==> src/rtl/div_seq_unit.sv <==
// div_seq_unit: multi-cycle radix-2 non-restoring integer divider.
// Handles signed (two's-complement, truncating toward zero) and unsigned
// operands. It produces a quotient on LO and a remainder on HI. A zero
// divisor produces LO = all ones, HI = X and sets div_by_zero.
module div_seq_unit #(
  parameter int WIDTH = 32
) (
  input  logic             clock,
  input  logic             clear,
  input  logic             start,
  input  logic             is_signed,
  input  logic [WIDTH-1:0] X,
  input  logic [WIDTH-1:0] Y,
  output logic             busy,
  output logic             done,
  output logic             div_by_zero,
  output logic [WIDTH-1:0] LO,
  output logic [WIDTH-1:0] HI
);

  localparam int CW = (WIDTH > 2) ? $clog2(WIDTH) : 1;

  localparam logic [2:0] S_IDLE = 3'd0;
  localparam logic [2:0] S_PREP = 3'd1;
  localparam logic [2:0] S_ITER = 3'd2;
  localparam logic [2:0] S_FIX  = 3'd3;
  localparam logic [2:0] S_DONE = 3'd4;

  localparam logic [CW-1:0]    CNT_ZERO = {CW{1'b0}};
  localparam logic [CW-1:0]    CNT_ONE  = CW'(1);
  localparam logic [CW-1:0]    CNT_LAST = CW'(WIDTH - 1);
  localparam logic [WIDTH-1:0] ZERO_W   = {WIDTH{1'b0}};
  localparam logic [WIDTH-1:0] ONES_W   = {WIDTH{1'b1}};
  localparam logic [WIDTH:0]   ZERO_R   = {(WIDTH+1){1'b0}};

  // Control state
  logic [2:0]       state_q, state_d;
  logic [CW-1:0]    cnt_q, cnt_d;
  // Operands captured at acceptance; later input changes cannot disturb them
  logic [WIDTH-1:0] x_q, x_d;
  logic [WIDTH-1:0] y_q, y_d;
  logic             sgn_q, sgn_d;
  // Datapath: divisor magnitude, partial remainder (one extra sign bit), quotient
  logic [WIDTH-1:0] b_q, b_d;
  logic [WIDTH:0]   r_q, r_d;
  logic [WIDTH-1:0] q_q, q_d;
  logic             neg_quo_q, neg_quo_d;
  logic             neg_rem_q, neg_rem_d;
  logic             dz_q, dz_d;
  // Registered outputs
  logic [WIDTH-1:0] lo_q, lo_d;
  logic [WIDTH-1:0] hi_q, hi_d;
  logic             dbz_q, dbz_d;
  logic             busy_q, busy_d;
  logic             done_q, done_d;

  // Combinational helpers
  logic             x_neg_s, y_neg_s;
  logic [WIDTH:0]   b_ext_s, r_shift_s, r_step_s;
  logic [WIDTH-1:0] rem_fix_s, quo_final_s, rem_final_s;

  assign x_neg_s   = sgn_q & x_q[WIDTH-1];
  assign y_neg_s   = sgn_q & y_q[WIDTH-1];
  assign b_ext_s   = {1'b0, b_q};
  // {R,Q} shifted left one bit: R picks up the quotient MSB
  assign r_shift_s = {r_q[WIDTH-1:0], q_q[WIDTH-1]};
  // Non-restoring step: subtract while R is non-negative, add back otherwise.
  // Arithmetic is modulo 2^(WIDTH+1); the true result always fits there.
  assign r_step_s  = r_q[WIDTH] ? (r_shift_s + b_ext_s) : (r_shift_s - b_ext_s);
  // Final correction: a negative remainder gets |Y| added back (result < |Y|)
  assign rem_fix_s   = r_q[WIDTH] ? (r_q[WIDTH-1:0] + b_q) : r_q[WIDTH-1:0];
  assign quo_final_s = neg_quo_q ? (ZERO_W - q_q) : q_q;
  assign rem_final_s = neg_rem_q ? (ZERO_W - rem_fix_s) : rem_fix_s;

  assign busy        = busy_q;
  assign done        = done_q;
  assign div_by_zero = dbz_q;
  assign LO          = lo_q;
  assign HI          = hi_q;

  // Next-state logic for FSM, datapath and output registers
  always_comb begin
    state_d   = state_q;
    cnt_d     = cnt_q;
    x_d       = x_q;
    y_d       = y_q;
    sgn_d     = sgn_q;
    b_d       = b_q;
    r_d       = r_q;
    q_d       = q_q;
    neg_quo_d = neg_quo_q;
    neg_rem_d = neg_rem_q;
    dz_d      = dz_q;
    lo_d      = lo_q;
    hi_d      = hi_q;
    dbz_d     = dbz_q;

    case (state_q)
      S_IDLE: begin
        if (start) begin
          x_d     = X;
          y_d     = Y;
          sgn_d   = is_signed;
          state_d = S_PREP;
        end else begin
          state_d = S_IDLE;
        end
      end
      S_PREP: begin
        neg_quo_d = x_neg_s ^ y_neg_s;
        neg_rem_d = x_neg_s;
        b_d       = y_neg_s ? (ZERO_W - y_q) : y_q;
        q_d       = x_neg_s ? (ZERO_W - x_q) : x_q;
        r_d       = ZERO_R;
        cnt_d     = CNT_ZERO;
        dz_d      = (y_q == ZERO_W);
        // A zero divisor skips ITER but still spends one cycle in FIX.
        // This keeps the zero-divisor done three cycles after acceptance.
        if (y_q == ZERO_W) begin
          state_d = S_FIX;
        end else begin
          state_d = S_ITER;
        end
      end
      S_ITER: begin
        r_d   = r_step_s;
        q_d   = {q_q[WIDTH-2:0], ~r_step_s[WIDTH]};
        cnt_d = cnt_q + CNT_ONE;
        if (cnt_q == CNT_LAST) begin
          state_d = S_FIX;
        end else begin
          state_d = S_ITER;
        end
      end
      S_FIX: begin
        state_d = S_DONE;
        if (dz_q) begin
          lo_d  = ONES_W;
          hi_d  = x_q;
          dbz_d = 1'b1;
        end else begin
          lo_d  = quo_final_s;
          hi_d  = rem_final_s;
          dbz_d = 1'b0;
        end
      end
      S_DONE: begin
        state_d = S_IDLE;
      end
      default: begin
        state_d = S_IDLE;
      end
    endcase

    busy_d = (state_d != S_IDLE);
    done_d = (state_d == S_DONE);
  end

  // State and output registers with synchronous clear
  always_ff @(posedge clock) begin
    if (clear) begin
      state_q   <= S_IDLE;
      cnt_q     <= CNT_ZERO;
      x_q       <= ZERO_W;
      y_q       <= ZERO_W;
      sgn_q     <= 1'b0;
      b_q       <= ZERO_W;
      r_q       <= ZERO_R;
      q_q       <= ZERO_W;
      neg_quo_q <= 1'b0;
      neg_rem_q <= 1'b0;
      dz_q      <= 1'b0;
      lo_q      <= ZERO_W;
      hi_q      <= ZERO_W;
      dbz_q     <= 1'b0;
      busy_q    <= 1'b0;
      done_q    <= 1'b0;
    end else begin
      state_q   <= state_d;
      cnt_q     <= cnt_d;
      x_q       <= x_d;
      y_q       <= y_d;
      sgn_q     <= sgn_d;
      b_q       <= b_d;
      r_q       <= r_d;
      q_q       <= q_d;
      neg_quo_q <= neg_quo_d;
      neg_rem_q <= neg_rem_d;
      dz_q      <= dz_d;
      lo_q      <= lo_d;
      hi_q      <= hi_d;
      dbz_q     <= dbz_d;
      busy_q    <= busy_d;
      done_q    <= done_d;
    end
  end

endmodule

==> config.mk <==
export PLATFORM = asap7
export DESIGN_NAME = div_seq_unit
export DESIGN_NICKNAME = d
export VERILOG_FILES = /design/src/rtl/div_seq_unit.sv
export SDC_FILE = /design/constraint.sdc
export NUM_CORES = 1
export LEC_CHECK = 0
export ABC_AREA = 1
export BUFFER_PORTS_ARGS = -buffer_cell BUFx2_ASAP7_75t_R
export CAP_MARGIN = 20
export CORE_ASPECT_RATIO = 0.6
export CORE_MARGIN = 1
export CORE_UTILIZATION = 45
export CORNER = BC
export DETAILED_ROUTE_END_ITERATION = 16
export PLACE_DENSITY_LB_ADDON = 0.1
export SLEW_MARGIN = 5
export SYNTH_ARGS = -nofsm -noshare
export SYNTH_HDL_FRONTEND = slang
export SYNTH_SLANG_ARGS = --single-unit
export TNS_END_PERCENT = 100
==> constraint.sdc <==
# times in ps, capacitances in fF
create_clock -name clock -period 380 [get_ports clock]
set_input_delay 19 -clock clock [delete_from_list [all_inputs] [get_ports clock]]
set_output_delay 19 -clock clock [all_outputs]
set_load 0.5 [all_outputs]
==> asap7_excerpts/config.mk <==
# Some lines of asap7/config.mk
# The design's config.mk overrides what is set with ?=.
export DONT_USE_CELLS          = *x1p*_ASAP7* *xp*_ASAP7*
export DONT_USE_CELLS          += SDF* ICG*
export PLACE_DENSITY ?= 0.60
export MIN_ROUTING_LAYER       ?= M2
export MIN_CLK_ROUTING_LAYER   ?= M4
export MAX_ROUTING_LAYER       ?= M7
==> asap7_excerpts/tech.lef <==
# Some lines of asap7/lef/asap7_tech_1x_201209.lef
LAYER M2
  TYPE ROUTING ;
  DIRECTION HORIZONTAL ;
  WIDTH 0.018 ;
  PITCH 0.045 0.036 ;
END M2
LAYER M3
  TYPE ROUTING ;
  DIRECTION VERTICAL ;
  PITCH 0.036 ;
  WIDTH 0.018 ;
END M3
LAYER M4
  TYPE ROUTING ;
  DIRECTION HORIZONTAL ;
  PITCH 0.048 ;
  WIDTH 0.024 ;
END M4
LAYER M5
  TYPE ROUTING ;
  DIRECTION VERTICAL ;
  PITCH 0.048 ;
  WIDTH 0.024 ;
END M5
LAYER M6
  TYPE ROUTING ;
  DIRECTION HORIZONTAL ;
  PITCH 0.064 ;
  WIDTH 0.032 ;
END M6
LAYER M7
  TYPE ROUTING ;
  DIRECTION VERTICAL ;
  PITCH 0.064 ;
  WIDTH 0.032 ;
  TYPE ROUTING ;
  DIRECTION VERTICAL ;
END M7
# Some lines of asap7/lef/asap7sc7p5t_28_R_1x_220121a.lef
SITE asap7sc7p5t
  CLASS CORE ;
  SIZE 0.054 BY 0.270 ;
END asap7sc7p5t
==> asap7_excerpts/setRC.tcl <==
# Some lines of asap7/setRC.tcl
# kohm/um and fF/um, for estimates until the routed wires are extracted.
set_layer_rc -layer M2 -resistance 4.62311E-02 -capacitance 1.84542E-01
set_layer_rc -layer M3 -resistance 3.63251E-02 -capacitance 1.53955E-01
set_layer_rc -layer M4 -resistance 2.03083E-02 -capacitance 1.89434E-01
set_layer_rc -layer M5 -resistance 1.93005E-02 -capacitance 1.71593E-01
set_layer_rc -layer M6 -resistance 1.18619E-02 -capacitance 1.76146E-01
set_layer_rc -layer M7 -resistance 1.25311E-02 -capacitance 1.47030E-01
set_wire_rc -signal -resistance 3.23151E-02 -capacitance 1.73323E-01
set_wire_rc -clock -resistance 5.13971E-02 -capacitance 1.44549E-01
==> asap7_excerpts/cells.lib <==
/* An excerpt, not the whole library; the values are those that the flow read. Cells: for some kinds
   of gate, the type with the most instances after synthesis of the first run. Some cells of the
   worst setup path after layout of the first run are included. Some of that path's arcs have their
   delay table, in full. The other tables are samples, cut to their first index points. Units and
   nominal conditions, the same in each file, are given once. Other cells, attributes and tables are
   omitted. */
/* asap7/lib/NLDM/asap7sc7p5t_AO_RVT_FF_nldm_211120.lib.gz */
library (asap7sc7p5t_AO_RVT_FF_nldm_211120) {
  delay_model : table_lookup;
  capacitive_load_unit (1,ff);
  leakage_power_unit : "1pW";
  time_unit : "1ps";
  voltage_unit : "1V";
  input_threshold_pct_fall : 50;
  input_threshold_pct_rise : 50;
  nom_temperature : 0;
  nom_voltage : 0.77;
  output_threshold_pct_fall : 50;
  output_threshold_pct_rise : 50;
  slew_lower_threshold_pct_fall : 10;
  slew_lower_threshold_pct_rise : 10;
  slew_upper_threshold_pct_fall : 90;
  slew_upper_threshold_pct_rise : 90;
  operating_conditions (PVT_0P77V_0C) {
    process : 1;
    temperature : 0;
    voltage : 0.77;
  }
  lu_table_template (delay_template_7x7_x1) {
    variable_1 : input_net_transition;
    variable_2 : total_output_net_capacitance;
  }
  cell (AOI21x1_ASAP7_75t_R) {
    area : 0.11664;
    pin (Y) {
      direction : output;
      function : "(!A1 * !B) + (!A2 * !B)";
      max_capacitance : 23.04;
      timing () {
        related_pin : "A1";
        timing_sense : negative_unate;
        timing_type : combinational;
        cell_rise (delay_template_7x7_x1) {
          index_1 ("5, 10, 20, 40, 80, 160, 320");
          index_2 ("0.36, 0.72, 1.44, 2.88, 5.76, 11.52, 23.04");
          values ( \
            "5.96814, 7.00437, 8.97875, 12.7661, 20.1556, 34.7842, 63.9627", \
            "6.90835, 8.06032, 10.0689, 13.8955, 21.3279, 36.0135, 65.1987", \
            "8.19471, 9.52115, 11.8893, 16.1288, 23.6446, 38.3999, 67.5834", \
            "10.0914, 11.7436, 14.5985, 19.5889, 28.0893, 42.9824, 72.2318", \
            "12.8026, 14.9031, 18.5292, 24.7752, 35.0048, 51.9836, 82.2085", \
            "16.9301, 19.694, 24.4606, 32.3027, 45.0723, 65.3918, 100.019", \
            "23.0616, 26.7893, 33.0203, 43.1364, 59.5542, 85.3671, 126.967" \
          );
        }
      }
    }
    pin (A1) {
      direction : input;
      capacitance : 1.23979;
    }
    pin (A2) {
      direction : input;
      capacitance : 1.08977;
    }
    pin (B) {
      direction : input;
      capacitance : 1.24162;
    }
  }
}
/* asap7/lib/NLDM/asap7sc7p5t_INVBUF_RVT_FF_nldm_220122.lib.gz */
library (asap7sc7p5t_INVBUF_RVT_FF_nldm_211120) {
  cell (INVx1_ASAP7_75t_R) {
    area : 0.04374;
    leakage_power () {
      value : 32.6162;
    }
    pin (Y) {
      direction : output;
      function : "!A";
      max_capacitance : 46.08;
    }
    pin (A) {
      direction : input;
      capacitance : 0.683716;
    }
  }
}
/* asap7/lib/NLDM/asap7sc7p5t_OA_RVT_FF_nldm_211120.lib.gz */
library (asap7sc7p5t_OA_RVT_FF_nldm_211120) {
  power_lut_template (power_template_7x7_x1) {
    variable_1 : input_transition_time;
    variable_2 : total_output_net_capacitance;
  }
  cell (OA21x2_ASAP7_75t_R) {
    area : 0.10206;
    leakage_power () {
      value : 118.393;
    }
    pin (Y) {
      direction : output;
      function : "(A1 * B) + (A2 * B)";
      max_capacitance : 92.16;
      internal_power () {
        related_pin : "B";
        when : "(!A1 * A2)";
        rise_power (power_template_7x7_x1) {
          index_1 ("5, 10, 20");
          index_2 ("1.44, 2.88, 5.76");
          values ( \
            "0.2211, 0.231332, 0.242734", \
            "0.215092, 0.224645, 0.236653", \
            "0.210249, 0.217085, 0.221296" \
          );
        }
      }
    }
    pin (A1) {
      direction : input;
      capacitance : 0.618357;
    }
    pin (A2) {
      direction : input;
      capacitance : 0.64849;
    }
    pin (B) {
      direction : input;
      capacitance : 0.636321;
    }
  }
}
/* asap7/lib/NLDM/asap7sc7p5t_SIMPLE_RVT_FF_nldm_211120.lib.gz */
library (asap7sc7p5t_SIMPLE_RVT_FF_nldm_250407) {
  lu_table_template (delay_template_7x7) {
    variable_1 : input_net_transition;
    variable_2 : total_output_net_capacitance;
  }
  cell (NAND2x1_ASAP7_75t_R) {
    area : 0.08748;
    cell_leakage_power : 73.0228;
    leakage_power () {
      value : 73.0228;
    }
    pin (Y) {
      direction : output;
      function : "(!A) + (!B)";
      max_capacitance : 46.08;
      timing () {
        related_pin : "A";
        timing_sense : negative_unate;
        timing_type : combinational;
        cell_rise (delay_template_7x7) {
          index_1 ("5, 10, 20, 40, 80, 160, 320");
          index_2 ("0.72, 1.44, 2.88, 5.76, 11.52, 23.04, 46.08");
          values ( \
            "7.75494, 9.7572, 13.6493, 21.2951, 36.4812, 66.7706, 127.311", \
            "9.39398, 11.4082, 15.3268, 23.0008, 38.2052, 68.507, 129.047", \
            "12.2943, 14.6909, 18.764, 26.4519, 41.6977, 72.0438, 132.584", \
            "16.4925, 19.5726, 24.8797, 33.49, 48.736, 79.0879, 139.679", \
            "22.6271, 26.6672, 33.6571, 44.9163, 62.784, 93.2773, 153.858", \
            "31.9254, 37.2873, 46.4897, 61.2265, 84.8613, 121.191, 182.38", \
            "47.13, 54.009, 65.6682, 85.2453, 116.418, 164.373, 238.201" \
          );
        }
      }
    }
    pin (A) {
      direction : input;
      capacitance : 1.07898;
    }
    pin (B) {
      direction : input;
      capacitance : 1.08055;
    }
  }
  cell (XNOR2x2_ASAP7_75t_R) {
    area : 0.16038;
    pin (Y) {
      direction : output;
      function : "(A * B) + (!A * !B)";
      max_capacitance : 92.16;
      timing () {
        related_pin : "A";
        timing_sense : non_unate;
        timing_type : combinational;
        cell_rise (delay_template_7x7) {
          index_1 ("5, 10, 20, 40, 80, 160, 320");
          index_2 ("1.44, 2.88, 5.76, 11.52, 23.04, 46.08, 92.16");
          values ( \
            "20.7353, 23.0027, 27.0735, 34.8093, 50.057, 80.4482, 141.163", \
            "21.8907, 24.1635, 28.2302, 35.9698, 51.2082, 81.6053, 142.325", \
            "23.9129, 26.1828, 30.26, 37.9975, 53.2424, 83.6396, 144.36", \
            "26.8231, 29.0927, 33.1683, 40.911, 56.1569, 86.5518, 147.274", \
            "31.0096, 33.2846, 37.3655, 45.1078, 60.3724, 90.7595, 151.457", \
            "37.1066, 39.3993, 43.4907, 51.2607, 66.5124, 96.9251, 157.647", \
            "45.9423, 48.2674, 52.3752, 60.1464, 75.4276, 105.762, 166.506" \
          );
        }
      }
    }
    pin (A) {
      direction : input;
      capacitance : 1.08224;
    }
    pin (B) {
      direction : input;
      capacitance : 1.01434;
    }
  }
}
/* asap7/lib/NLDM/asap7sc7p5t_SEQ_RVT_FF_nldm_220123.lib */
library (asap7sc7p5t_SEQ_RVT_FF_nldm_220123) {
  power_lut_template (passive_power_template_7x1) {
    variable_1 : input_transition_time;
  }
  cell (DFFHQNx1_ASAP7_75t_R) {
    area : 0.2916;
    leakage_power () {
      value : 150.698;
    }
    pin (QN) {
      direction : output;
      function : "IQN";
      max_capacitance : 46.08;
    }
    pin (CLK) {
      direction : input;
      capacitance : 0.52201;
      internal_power () {
        when : "(!D * !QN)";
        fall_power (passive_power_template_7x1) {
          index_1 ("5, 10, 20");
          values ( \
            "0.729938, 0.724046, 0.718802" \
          );
        }
      }
    }
    pin (D) {
      direction : input;
      capacitance : 0.62135;
    }
    ff (IQN,IQNN) {
      clocked_on : "CLK";
      next_state : "!D";
    }
  }
}
# Cells and area after synthesis of the first run, for the excerpt's cell types
synth_cell_usage:
  columns: ["cell_type", "count", "total_area_um2"]
  rows:
  - ["INVx1", 412, 18.021]
  - ["OA21x2", 299, 30.516]
  - ["NAND2x1", 262, 22.920]
  - ["DFFHQNx1", 239, 69.692]
  - ["AOI21x1", 217, 25.311]
  - ["XNOR2x2", 36, 5.774]
  - ["types not in the excerpt (35)", 1168, 124.863]
  - ["all cells", 2633, 297.097]

# Worst setup path after layout of the first run, arc by arc
# Loads are pin plus wire capacitance. Wire resistance can move a delay away from a plain table lookup.
layout_path_start:
  path_kind: "register -> register"
  launch_clk_at_ps: 72.1
layout_path_arcs:
  columns: ["cell_type", "pins", "edges", "input_wire_delay_ps", "input_slew_ps", "load_cap_fF", "cell_delay_ps"]
  rows:
  - ["DFFHQNx2", "CLK to QN", "rise to fall", 0.0, 23.4, 6.45, 56.0]
  - ["XNOR2x2", "A to Y", "fall to rise", 2.1, 32.4, 4.83, 30.5]
  - ["INVx1", "A to Y", "rise to fall", 0.7, 19.9, 2.10, 12.0]
  - ["NAND2x1", "B to Y", "fall to rise", 0.2, 15.4, 4.94, 21.0]
  - ["NOR2x1", "B to Y", "rise to fall", 0.6, 35.8, 4.30, 22.8]
  - ["NAND2x1", "A to Y", "fall to rise", 0.4, 30.5, 1.47, 17.3]
  - ["AOI21x1", "B to Y", "rise to fall", 0.2, 18.8, 1.63, 10.4]
  - ["NOR2x1", "A to Y", "fall to rise", 0.2, 17.3, 3.45, 16.8]
  - ["OAI21x1", "A2 to Y", "rise to fall", 0.8, 24.8, 1.22, 10.1]
  - ["XOR2x2", "A to Y", "fall to rise", 0.1, 12.4, 1.19, 25.1]
  - ["AOI21x1", "A2 to Y", "rise to fall", 0.1, 8.2, 5.71, 16.2]
  - ["NAND2x1", "A to Y", "fall to rise", 1.2, 56.4, 3.14, 29.3]
  - ["NOR2x1", "B to Y", "rise to fall", 0.1, 33.9, 3.96, 21.5]
  - ["AOI21x1", "A1 to Y", "fall to rise", 0.3, 28.0, 2.38, 15.8]
  - ["INVx1", "A to Y", "rise to fall", 0.2, 27.0, 1.17, 10.0]
  - ["AOI21x1", "A2 to Y", "fall to rise", 0.1, 12.1, 1.23, 10.5]
  - ["OAI21x1", "A2 to Y", "rise to fall", 0.1, 15.0, 1.25, 8.9]
  - ["AOI21x1", "A2 to Y", "fall to rise", 0.1, 25.5, 0.73, 11.3]
layout_capture:
  arrival_ps: 425.0
  required_time_ps: 430.1
  path_slack_ps: 5.1

==> load_flow_metrics.sql, run 1 <==
INSERT INTO impl_metrics (metric_group, metric, value, unit) VALUES
('critical_path', 'critPathKind', 'reg -> reg', ''),
('logic_synthesis', 'synth.net_count', '2704', ''),
('logic_synthesis', 'synth.avg_cell_area', '0.113', 'um2'),
('layout', 'post_route_cells_drive_above_1_share', '0.384', ''),
('logic_synthesis', 'synth_seq_area_share', '0.235', ''),
('routing', 'dr_wl_m4', '1.07', 'mm'),
('power_and_ir_drop', 'cellLeakagePower', '237', 'nW'),
('floorplan', 'fp.dieH', '21.9', 'um'),
('routing', 'starting_drc_count_in_detailed_routing', '341', ''),
('hold_path', 'whs_endpoint', 'x_q[9]', ''),
('logic_synthesis', 'synthesis.instances', '2633', ''),
('sta', 'max-slew-margin-rel', '0.325', ''),
('critical_path', 'start_kind', 'register', ''),
('critical_path', 'crit_path_cell_trace', 'XNOR2x2 -> INVx1 -> NAND2x1 -> NOR2x1 -> NAND2x1 -> AOI21x1 -> NOR2x1 -> OAI21x1 -> XOR2x2 -> AOI21x1 -> NAND2x1 -> NOR2x1 -> AOI21x1 -> INVx1 -> AOI21x1 -> OAI21x1 -> AOI21x1', ''),
('grt', 'first_global_vias', '21582', ''),
('floorplan', 'fp.dieW', '35.2', 'um'),
('clock_tree', 'tritoncts', 'done', ''),
('routing', 'wire_per_inst', '2.56', 'um'),
('layout', 'final_cell_mix', 'INVx1_ASAP7_75t_R, BUFx2_ASAP7_75t_R, OA21x2_ASAP7_75t_R, NAND2x1_ASAP7_75t_R, DFFHQNx1_ASAP7_75t_R', ''),
('layout', 'area.sequential', '69.9', 'um2'),
('power_and_ir_drop', 'power_report.internal_total', '2.15', 'mW'),
('critical_path', 'critical_path.reg2reg.startpoint', 'b_q[14]', ''),
('routing', 'drc', '0', ''),
('placement', 'routabilityCongestion', '0.632', ''),
('grt', 'grt_first_pass_wirelength', '12.1', 'mm'),
('layout', 'nets', '3076', ''),
('grt', 'grt_max_degree', '73', ''),
('outcome', 'result_of_the_run', 'complete, no violations', ''),
('clock_tree', 'clkLatencyLatePin', '72', 'ps'),
('critical_path', 'timing.critical_path.required', '430', 'ps'),
('routing', 'antenna_violating_nets_post_route', '0', ''),
('grt', 'grt_util_overall', '0.125', ''),
('power_and_ir_drop', 'net_switching_component_of_the_power', '1.49', 'mW'),
('layout', 'post-route-cell-area', '336', 'um2'),
('placement', 'placed_cell_area', '309', 'um2'),
('clock_tree', 'cts_made_buffers', '14', ''),
('power_and_ir_drop', 'sw_frac_of_total', '0.409', ''),
('clock_tree', 'cts.sinks', '239', ''),
('sta', 'tightest_slew', '216', 'ps'),
('power_and_ir_drop', 'power.share.combinational', '0.491', ''),
('floorplan', 'ioPinCount', '135', ''),
('floorplan', 'core_area', '652', 'um2'),
('layout', 'fill_cells', '3594', ''),
('clock_tree', 'cts.reportedPaths.clkPinSlew', '23', 'ps'),
('grt', 'overflow', '0', ''),
('power_and_ir_drop', 'peakVddDrop', '4000', 'uV'),
('layout', 'insertedDiodeCount', '0', ''),
('sta', 'final.period_utilization', '0.987', ''),
('run', 'max_cap_violations', '0', ''),
('floorplan', 'die_area', '770', 'um2'),
('critical_path', 'ff2ff_path_depth', '17', ''),
('sta', 'finalMaxSlewViolations', '0', ''),
('logic_synthesis', 'synth.ff_latch_count', '239', ''),
('clock_tree', 'cts-htree-levels', '1', ''),
('routing', 'dr_wl_m3', '3.22', 'mm'),
('critical_path', 'timing.critical_path.fanout_max', '4', ''),
('routing', 'vias', '24459', ''),
('hold_path', 'min_from', 'X[9]', ''),
('routing', 'wirelength_m2', '3.75', 'mm'),
('routing', 'drt-total-wl', '8.17', 'mm'),
('sta', 'setup_tns', '0', 'ps'),
('hold_path', 'worstHoldPathCells', '5', ''),
('sta', 'final_critical_path_setup_slack', '5.10', 'ps'),
('logic_synthesis', 'synth_area', '297', 'um2'),
('critical_path', 'cpPeakStageDelay', '56', 'ps'),
('placement', 'pre_cts_ws', '7.76', 'ps'),
('placement', 'detailed_place_hpwl', '6.55', 'mm'),
('critical_path', 'worst_path_most_repeated_cell', 'AOI21x1_ASAP7_75t_R', ''),
('sta', 'hold_viol_final', '0', ''),
('critical_path', 'data_arrival_time_at_the_worst_slack_endpoint', '425', 'ps'),
('sta', 'maxClockFrequency', '2.67', 'GHz');
==> synth_stat cells <==
| cell | number | share of area |
|---|---|---|
| NOR2x2_ASAP7_75t_R | 16 | 0.0079 |
| XOR2x2_ASAP7_75t_R | 97 | 0.052 |
| NAND3x2_ASAP7_75t_R | 1 | 0.00098 |
| OR2x2_ASAP7_75t_R | 23 | 0.0068 |
| AND4x1_ASAP7_75t_R | 17 | 0.0058 |
| DFFHQNx1_ASAP7_75t_R | 239 | 0.23 |
| AOI22x1_ASAP7_75t_R | 23 | 0.011 |
| OAI22x1_ASAP7_75t_R | 3 | 0.0015 |
| OA21x2_ASAP7_75t_R | 299 | 0.10 |
| AOI211x1_ASAP7_75t_R | 1 | 0.00059 |
| AND5x1_ASAP7_75t_R | 4 | 0.0016 |
| NAND2x1_ASAP7_75t_R | 262 | 0.077 |
| AND2x2_ASAP7_75t_R | 100 | 0.029 |
| NAND3x1_ASAP7_75t_R | 30 | 0.016 |
| AO32x1_ASAP7_75t_R | 29 | 0.011 |
| NOR2x1_ASAP7_75t_R | 225 | 0.066 |
| XOR2x1_ASAP7_75t_R | 6 | 0.0035 |
| OA211x2_ASAP7_75t_R | 17 | 0.0067 |
| XNOR2x2_ASAP7_75t_R | 36 | 0.019 |
| INVx3_ASAP7_75t_R | 1 | 0.00025 |
| OAI21x1_ASAP7_75t_R | 155 | 0.061 |
| BUFx4_ASAP7_75t_R | 1 | 0.00034 |
| AO21x1_ASAP7_75t_R | 142 | 0.042 |
| OR4x1_ASAP7_75t_R | 7 | 0.0024 |
| INVx2_ASAP7_75t_R | 10 | 0.0020 |
| BUFx6f_ASAP7_75t_R | 7 | 0.0034 |
| BUFx3_ASAP7_75t_R | 2 | 0.00059 |
| MAJx2_ASAP7_75t_R | 6 | 0.0027 |
| NAND2x2_ASAP7_75t_R | 15 | 0.0074 |
| NOR3x1_ASAP7_75t_R | 16 | 0.0086 |
| AOI21x1_ASAP7_75t_R | 217 | 0.085 |
| AND3x1_ASAP7_75t_R | 62 | 0.018 |
| INVx1_ASAP7_75t_R | 412 | 0.061 |
| AO22x1_ASAP7_75t_R | 17 | 0.0075 |
| OR5x1_ASAP7_75t_R | 6 | 0.0024 |
| BUFx4f_ASAP7_75t_R | 2 | 0.00079 |
| AOI221x1_ASAP7_75t_R | 10 | 0.0069 |
| AND2x4_ASAP7_75t_R | 2 | 0.00098 |
| NOR3x2_ASAP7_75t_R | 2 | 0.0020 |
| FAx1_ASAP7_75t_R | 3 | 0.0021 |
| BUFx2_ASAP7_75t_R | 110 | 0.027 |
==> power by group through the flow <==
stage	Combinational [mW]	Sequential (mW)	Clock [mW]
2_1_floorplan	1.48	1.13	0
3_3_place_gp	1.66	1.15	0
3_5_place_dp	1.67	1.15	0
4_1_cts	1.73	1.12	0.736
5_1_grt	1.85	1.13	0.763
6_report	1.79	1.12	0.732
==> area by class of cell <==
type,instances,area share
Multi-Input combinational cell,1849,0.595
Clock buffer,19,0.0144
Sequential cell,239,0.208
Inverter,423,0.0560
Clock inverter,4,0.00186
Timing Repair Buffer,478,0.109
Tap cell,183,0.0159
==> layer usage <==
metal | up-vias | share of wire | global-route usage
M1 | 9331 | - | -
M2 | 13488 | 0.46 | 0.347
M3 | 1498 | 0.39 | 0.205
M4 | 140 | 0.13 | 0.0532
M5 | 2 | 0.016 | 0.0129
M6 | 0 | 0.00037 | 0
M7 | - | 0 | 0
==> through the flow <==
stage | std cells | util | hold WS, ps
finish | 3195 | 0.515 | 2.79
global route | 3195 | 0.515 | 0.949
CTS | 3162 | 0.509 | 0.00143
detailed placement | 2896 | 0.474 | 36.2
global placement | 2896 | 0.474 | 36.1
floorplan | 2633 | - | 24.6
==> worst max path at each step <==
stage	cells past startpoint	to	slack [ps]	start
final	17	HI[29]	5	b_q[14]
after global routing	20	HI[19]	-6	b_q[0]
after CTS	19	HI[23]	-0.5	b_q[0]
after detailed placement	19	HI[23]	8	b_q[0]
after global placement	19	r_q[29]	13	b_q[5]
after floorplan	21	r_q[28]	0.7	r_q[32]
==> cells by family after synthesis <==
group	Yosys count	share of synthesized area
simple gates	788	0.254
fa+ha+maj	9	0.00471
buf+inv	545	0.0950
xor+xnor	139	0.0753
compound gates	913	0.336
flops	239	0.235
==> registers in the layout, summed over array words and instances, names as in the netlist, 3 cells and up <==
signal,flops
y_q,32
cnt_q,5
b_q,32
LO,32
HI,32
x_q,32
r_q,33
state_q,3
q_q,32
==> worst max-delay path: cells and delay by family, from the launching register on <==
family | cells | cell delay, ps
AOI/OAI and AO/OA | 7 | 83
and+or+nand+nor | 6 | 129
buffers and inverters | 2 | 22
DFF | 1 | 56
xor gates and xnor gates | 2 | 56
==> timing repair <==
action | 4_1_cts | 5_1_grt
setup endpoints to repair | 6 | 23
gates resized for setup | 3 | 25
endpoints found under the hold margin | 68 | 0
pin swaps | 0 | 42
hold buffers | 243 | 0
setup buffers | 0 | 33
(Power assumes the default switching activity.)
==> run 2: changes to the inputs <==
- CORE_UTILIZATION: 45 -> 56
==> load_flow_metrics.sql, run 2 (same netlist as run 1, synthesis figures left out) <==
INSERT INTO impl_metrics (metric_group, metric, value, unit) VALUES
('power_and_ir_drop', 'peakVddDrop', '4040', 'uV'),
('sta', 'setup_tns', '0', 'ps'),
('clock_tree', 'cts.root.buffer_cell', 'BUFx8_ASAP7_75t_R', ''),
('floorplan', 'ioPinCount', '135', ''),
('grt', 'overflow', '0', ''),
('floorplan', 'standard_cell_rows', '65', ''),
('hold_path', 'whs_endpoint', 'x_q[10]', ''),
('hold_path', 'worstHoldPathCells', '5', ''),
('layout', 'signed_area_change_from_the_synthesized_netlist_to_the_final_layout', '12.8', '%'),
('power_and_ir_drop', 'cellLeakagePower', '236', 'nW'),
('sta', 'hold_slack', '4.21', 'ps'),
('routing', 'antenna_violating_nets_post_route', '0', ''),
('sta', 'finClkSkew', '8.23', 'ps'),
('sta', 'rsz0062_at_grt', 'true', ''),
('sta', 'min_period', '375', 'ps'),
('critical_path', 'ff2ff_path_depth', '21', ''),
('critical_path', 'critical_path.reg2reg.startpoint', 'b_q[0]', ''),
('routing', 'vias', '24589', ''),
('clock_tree', 'clockBufferDepth', '3', ''),
('critical_path', 'data_arrival_time_at_the_worst_slack_endpoint', '425', 'ps'),
('floorplan', 'fp.dieW', '31.7', 'um'),
('grt', 'grt_max_degree', '69', ''),
('layout', 'max_ffs_per_register', '33', ''),
('floorplan', 'start_util', '0.570', ''),
('sta', 'maxClockFrequency', '2.67', 'GHz'),
('layout', 'top_register', 'r_q', ''),
('placement', 'routabilityCongestion', '0.663', ''),
('sta', 'tightest_slew', '243', 'ps'),
('critical_path', 'crit_path_end_kind', 'register', ''),
('critical_path', 'critPathKind', 'reg -> reg', ''),
('critical_path', 'rrSetupSlack', '5', 'ps'),
('floorplan', 'fp.dieH', '19.8', 'um'),
('hold_path', 'worstHoldPathType', 'in -> reg', ''),
('sta', 'final_critical_path_setup_slack', '4.99', 'ps'),
('placement', 'detailed_place_hpwl', '6.18', 'mm'),
('sta', 'timing.final.setup_violations', '0', ''),
('critical_path', 'timing.critical_path.required', '430', 'ps'),
('hold_path', 'min_from', 'X[10]', ''),
('layout', 'layout.cells.most_common', 'INVx1_ASAP7_75t_R', ''),
('layout', 'nets', '3063', ''),
('sta', 'finalMaxSlewViolations', '0', ''),
('grt', 'grt_util_overall', '0.148', ''),
('routing', 'drc', '0', ''),
('clock_tree', 'tritoncts', 'done', ''),
('grt', 'first_global_vias', '21742', ''),
('clock_tree', 'clkLatencyLatePin', '68', 'ps'),
('routing', 'drt-pass1-iter-count', '4', ''),
('routing', 'drt-total-wl', '7.86', 'mm'),
('critical_path', 'start_kind', 'register', ''),
('critical_path', 'timing.critical_path.fanout_max', '4', ''),
('routing', 'wire_per_inst', '2.49', 'um'),
('clock_tree', 'cts_made_buffers', '14', ''),
('layout', 'final_cell_mix', 'INVx1_ASAP7_75t_R, BUFx2_ASAP7_75t_R, OA21x2_ASAP7_75t_R, NAND2x1_ASAP7_75t_R, DFFHQNx1_ASAP7_75t_R', ''),
('clock_tree', 'cts.reportedPaths.clkPinSlew', '14', 'ps'),
('critical_path', 'reg2reg_to', 'r_q[28]', ''),
('placement', 'io_buffers', '134', ''),
('power_and_ir_drop', 'power.density', '11000', 'nW/um2'),
('clock_tree', 'cts-htree-levels', '1', ''),
('grt', 'grt_first_pass_wirelength', '11.7', 'mm'),
('sta', 'max-slew-margin-rel', '0.240', ''),
('routing', 'viasPerCell', '7.78', ''),
('placement', 'pre_cts_ws', '9.28', 'ps'),
('routing', 'starting_drc_count_in_detailed_routing', '407', ''),
('sta', 'final.period_utilization', '0.987', ''),
('floorplan', 'core_area', '521', 'um2'),
('layout', 'insertedDiodeCount', '0', ''),
('floorplan', 'die_area', '630', 'um2'),
('run', 'max_cap_violations', '0', ''),
('clock_tree', 'cts.sinks', '239', ''),
('outcome', 'result_of_the_run', 'complete, no violations', ''),
('layout', 'post_route_cells_drive_above_1_share', '0.382', ''),
('sta', 'hold_viol_final', '0', '');
run 2: cell types whose count changed in the layout (fill, tap and decap cells not counted), moves of 3 or more:
cell and delta:
NAND2x1_ASAP7_75t_R -3, DFFHQNx2_ASAP7_75t_R -4, DFFHQNx1_ASAP7_75t_R +4, INVx3_ASAP7_75t_R -3
NAND2x2_ASAP7_75t_R +3, BUFx2_ASAP7_75t_R -13, BUFx6f_ASAP7_75t_R +3
run 2: stage by stage:
stage	area, um2	std cells	power (mW)	util
floorplan	297	2633	2.61	-
global placement	308	2867	2.79	0.591
detailed placement	308	2867	2.81	0.591
CTS	330	3119	3.59	0.633
global route	335	3162	3.78	0.643
finish	335	3162	3.69	0.643
run 2: power by group:
part           switching, mW  leakage (nW)  internal [mW]
Sequential            0.0879          39.4           1.04
Combinational           1.05           192          0.766
Clock                  0.356          5.34          0.393
run 2: what timing repair did:
action / 4_1_cts / 5_1_grt
hold buffers: 229 / 0
pin swaps: 1 / 46
setup buffers: 0 / 43
hold endpoints to repair: 69 / 0
resized for setup: 2 / 27
setup endpoints to repair: 1 / 26
run 2: final cells by class:
cell class / count / area (um2)
clock buffer: 22 / 5.42
clock inverter: 1 / 0.102
fill: 2837 / 186
inverter: 423 / 18.8
multi-input combinational: 1849 / 200
sequential: 239 / 69.8
tap: 163 / 4.75
timing repair buffer: 465 / 36.0
run 2: worst max-delay path by stage:
stage               startpoint       to  slack [ps]  cells past startpoint
floorplan              r_q[32]  r_q[28]         0.7                     21
global placement        b_q[6]  r_q[28]          14                     17
detailed placement      r_q[1]   HI[23]           9                     19
CTS                     b_q[0]   HI[23]         0.6                     19
global route            b_q[0]  r_q[28]          -8                     21
finish                  b_q[0]  r_q[28]           5                     21
run 2: critical path, stage by stage (launching register included):
cell and delay, ps:
DFFHQNx1_ASAP7_75t_R 49, BUFx3_ASAP7_75t_R 20, NAND2x2_ASAP7_75t_R 12, AND2x4_ASAP7_75t_R 19
OAI21x1_ASAP7_75t_R 5, OA21x2_ASAP7_75t_R 19, FAx1_ASAP7_75t_R 14, INVx1_ASAP7_75t_R 21
NOR2x1_ASAP7_75t_R 15, OAI21x1_ASAP7_75t_R 11, OAI21x1_ASAP7_75t_R 10, NAND2x1_ASAP7_75t_R 15
AOI21x1_ASAP7_75t_R 15, AOI21x1_ASAP7_75t_R 15, OAI21x1_ASAP7_75t_R 12, AOI21x1_ASAP7_75t_R 20
NOR2x2_ASAP7_75t_R 16, OR2x2_ASAP7_75t_R 22, AOI21x1_ASAP7_75t_R 13, OR2x2_ASAP7_75t_R 17
NAND2x1_ASAP7_75t_R 7, AOI21x1_ASAP7_75t_R 9
run 2: layer usage:
layer	vias up	wire, um	track usage	part of all wire
M1	9303	-	-	-
M2	13337	3260	0.400	0.42
M3	1791	3190	0.247	0.41
M4	154	1260	0.0613	0.16
M5	4	140	0.0170	0.018
M6	0	1	0	0.00013
M7	-	0	0	0
==> run 3: changes to the inputs <==
- ABC_AREA: 1 -> default
- CORE_UTILIZATION: 56 -> 57
==> load_flow_metrics.sql, run 3 <==
INSERT INTO impl_metrics (metric_group, metric, value, unit) VALUES
('placement', 'pre_cts_ws', '-14.9', 'ps'),
('floorplan', 'standard_cell_rows', '66', ''),
('floorplan', 'ioPinCount', '135', ''),
('routing', 'dr_wl_m4', '1.08', 'mm'),
('hold_path', 'worstHoldPathType', 'in -> reg', ''),
('layout', 'area.sequential', '69.7', 'um2'),
('placement', 'placed_cell_area', '332', 'um2'),
('layout', 'nets', '2996', ''),
('layout', 'layout.cells.most_common', 'BUFx2_ASAP7_75t_R', ''),
('grt', 'grt_first_pass_wirelength', '12.4', 'mm'),
('logic_synthesis', 'ys_types', '45', ''),
('sta', 'timing.final.setup_violations', '8', ''),
('power_and_ir_drop', 'cellLeakagePower', '263', 'nW'),
('layout', 'post_route_cells_drive_above_1_share', '0.487', ''),
('critical_path', 'start_kind', 'register', ''),
('grt', 'grt_util_overall', '0.148', ''),
('logic_synthesis', 'postSynth.asyncResetShare', '0', ''),
('layout', 'insertedDiodeCount', '0', ''),
('routing', 'starting_drc_count_in_detailed_routing', '543', ''),
('routing', 'drc', '0', ''),
('outcome', 'violations', 'negative setup slack', ''),
('layout', 'fill_cells', '2765', ''),
('critical_path', 'crit_path_end_kind', 'register', ''),
('grt', 'overflow', '0', ''),
('layout', 'final_cell_mix', 'BUFx2_ASAP7_75t_R, DFFHQNx1_ASAP7_75t_R, BUFx3_ASAP7_75t_R, NAND2x1_ASAP7_75t_R, AO21x1_ASAP7_75t_R', ''),
('layout', 'max_ffs_per_register', '33', ''),
('logic_synthesis', 'yosys-top-cells-count', 'DFFHQNx1_ASAP7_75t_R, BUFx2_ASAP7_75t_R, NAND2x1_ASAP7_75t_R', ''),
('clock_tree', 'clockBufferDepth', '3', ''),
('layout', 'instances_no_fill', '3098', ''),
('routing', 'vias', '26317', ''),
('clock_tree', 'cts.root.buffer_cell', 'BUFx8_ASAP7_75t_R', ''),
('sta', 'rsz0062_at_grt', 'true', ''),
('logic_synthesis', 'yosys_most_used_dff', 'DFFHQNx1_ASAP7_75t_R', ''),
('critical_path', 'timing.critical_path.required', '429', 'ps'),
('clock_tree', 'cts.reportedPaths.clkPinSlew', '18', 'ps'),
('sta', 'tightest_slew', '179', 'ps'),
('logic_synthesis', 'synth.net_count', '2614', ''),
('critical_path', 'critPathKind', 'reg -> reg', ''),
('clock_tree', 'clkLatencyLatePin', '68', 'ps'),
('placement', 'detailed_place_hpwl', '6.27', 'mm'),
('clock_tree', 'cts-htree-levels', '1', ''),
('placement', 'io_buffers', '134', ''),
('routing', 'dr_wl_m3', '3.84', 'mm'),
('floorplan', 'fp.dieW', '32.2', 'um'),
('layout', 'top_register', 'r_q', ''),
('placement', 'routabilityCongestion', '0.646', ''),
('clock_tree', 'tritoncts', 'done', ''),
('sta', 'hold_viol_final', '0', ''),
('logic_synthesis', 'synthesis.instances', '2543', ''),
('logic_synthesis', 'yosysTopAreaCell', 'DFFHQNx1_ASAP7_75t_R', ''),
('logic_synthesis', 'synth_seq_area_share', '0.223', ''),
('floorplan', 'core_area', '538', 'um2'),
('critical_path', 'data_arrival_time_at_the_worst_slack_endpoint', '437', 'ps'),
('sta', 'min_period', '387', 'ps'),
('sta', 'final.period_utilization', '1.02', ''),
('placement', 'numPlacedInstances', '2853', ''),
('layout', 'area_of_the_multi_input_gates', '221', 'um2'),
('logic_synthesis', 'synth.ff_latch_count', '239', ''),
('routing', 'wire_per_inst', '2.70', 'um'),
('sta', 'max-slew-margin-rel', '0.439', ''),
('routing', 'wirelength_m2', '3.30', 'mm'),
('sta', 'maxClockFrequency', '2.58', 'GHz'),
('logic_synthesis', 'post_synth_main_area_contributors', 'DFFHQNx1_ASAP7_75t_R, XNOR2x2_ASAP7_75t_R, NAND2x1_ASAP7_75t_R', ''),
('grt', 'grt_max_degree', '78', ''),
('routing', 'viasPerCell', '8.49', ''),
('routing', 'drt-total-wl', '8.36', 'mm'),
('logic_synthesis', 'synth_most_common_cell', 'DFFHQNx1_ASAP7_75t_R', ''),
('logic_synthesis', 'synth_top_cell_area_share', '0.223', ''),
('routing', 'antenna_violating_nets_post_route', '0', ''),
('sta', 'finalMaxSlewViolations', '0', ''),
('clock_tree', 'cts.sinks', '239', ''),
('run', 'max_cap_violations', '0', ''),
('routing', 'drt-pass1-iter-count', '5', ''),
('sta', 'final_critical_path_setup_slack', '-7.36', 'ps'),
('grt', 'first_global_vias', '22961', ''),
('floorplan', 'start_util', '0.582', ''),
('outcome', 'result_of_the_run', 'finished with violations', ''),
('sta', 'finClkSkew', '7.35', 'ps'),
('logic_synthesis', 'synth_area', '313', 'um2'),
('clock_tree', 'cts_made_buffers', '14', ''),
('critical_path', 'timing.critical_path.fanout_max', '4', ''),
('floorplan', 'die_area', '650', 'um2'),
('layout', 'signed_area_change_from_the_synthesized_netlist_to_the_final_layout', '14.1', '%'),
('logic_synthesis', 'synth.avg_cell_area', '0.123', 'um2'),
('layout', 'post-route-cell-area', '357', 'um2'),
('logic_synthesis', 'synth_warnings', '1', ''),
('power_and_ir_drop', 'power.total', '4.06', 'mW'),
('power_and_ir_drop', 'power.density', '11400', 'nW/um2'),
('power_and_ir_drop', 'peakVddDrop', '5500', 'uV'),
('floorplan', 'fp.dieH', '20.1', 'um');
==> run 3: changes by cell type after synthesis, sizes merged, moves of 121 or more <==
cell	change
AOI21	-175
NOR2	-150
OA21	-204
XNOR2	+130
INV	-244
OA211	+121
==> run 3: repair_timing <==
item                       4_1_cts  5_1_grt
hold buffers                   196        0
hold endpoints to repair        66        0
cloned                           0        1
pin swaps                       30       42
setup endpoints to repair       13       30
gates resized for setup          5       27
setup buffers                    6       19
==> run 3: worst max-delay path, cell delays in order, from the launching register on <==
cell                  delay, ps
DFFHQNx1_ASAP7_75t_R         43
INVx1_ASAP7_75t_R            14
AND2x4_ASAP7_75t_R           16
XNOR2x2_ASAP7_75t_R          22
FAx1_ASAP7_75t_R             13
INVx1_ASAP7_75t_R            15
FAx1_ASAP7_75t_R             27
NAND2x1_ASAP7_75t_R          15
OA31x2_ASAP7_75t_R           24
AO211x2_ASAP7_75t_R          23
AO21x1_ASAP7_75t_R           18
AOI211x1_ASAP7_75t_R         26
OA211x2_ASAP7_75t_R          30
OR3x1_ASAP7_75t_R            27
AO21x2_ASAP7_75t_R           25
XNOR2x2_ASAP7_75t_R          21
OAI22x1_ASAP7_75t_R          10
==> run 3: where the power goes <==
group / leakage [nW] / total (mW) / internal [mW] / switching [mW]
Clock: 5.48 / 0.755 / 0.378 / 0.377
Combinational: 219 / 2.16 / 1.16 / 0.995
Sequential: 39.2 / 1.15 / 1.04 / 0.105
Total: 263 / 4.06 / 2.59 / 1.48
==> run 3: kinds of logic after synthesis <==
group,Yosys count,share of synthesized area
and+or+nand+nor,889,0.268
AOI/OAI and AO/OA,747,0.292
buffers and inverters,387,0.0746
xor gates and xnor gates,256,0.131
DFF,239,0.223
adders and majority gates,25,0.0112
==> run 3: metal layers <==
| metal | vias up | part of all wire | GRT usage |
|---|---|---|---|
| M2 | 14455 | 0.39 | 0.377 |
| M3 | 1871 | 0.46 | 0.284 |
| M5 | 0 | 0.017 | 0.0156 |
| M4 | 184 | 0.13 | 0.0415 |
| M6 | 0 | 0 | 0 |
| M1 | 9807 | - | - |
| M7 | - | 0 | 0 |
==> run 3: final cells by class <==
| class | instances | area share |
|---|---|---|
| clock buffer | 18 | 0.0138 |
| inverter | 179 | 0.0221 |
| clock inverter | 5 | 0.00298 |
| multi-input combinational | 1917 | 0.621 |
| tap | 166 | 0.0136 |
| timing repair buffer | 574 | 0.132 |
| sequential | 239 | 0.195 |
==> run 3: per-stage QoR <==
step / hold WS [ps] / utilization / setup TNS, ps
CTS: 3.32 / 0.657 / -59.4
floorplan: 27.7 / - / -569
finish: 8.06 / 0.663 / -31.3
global route: 3.00 / 0.663 / -193
global placement: 40.3 / 0.618 / -36.7
detailed placement: 41.3 / 0.618 / -78.1
==> run 3: worst paths after layout <==
check                           startpoint      end  slack (ps)  cells after the start
worst max register to register      b_q[0]  r_q[27]          -7                     16
worst min register to register       LO[0]    LO[0]          42                      1
worst min-delay path                 X[26]  x_q[26]           8                      5
worst max-delay path                b_q[0]  r_q[27]          -7                     16
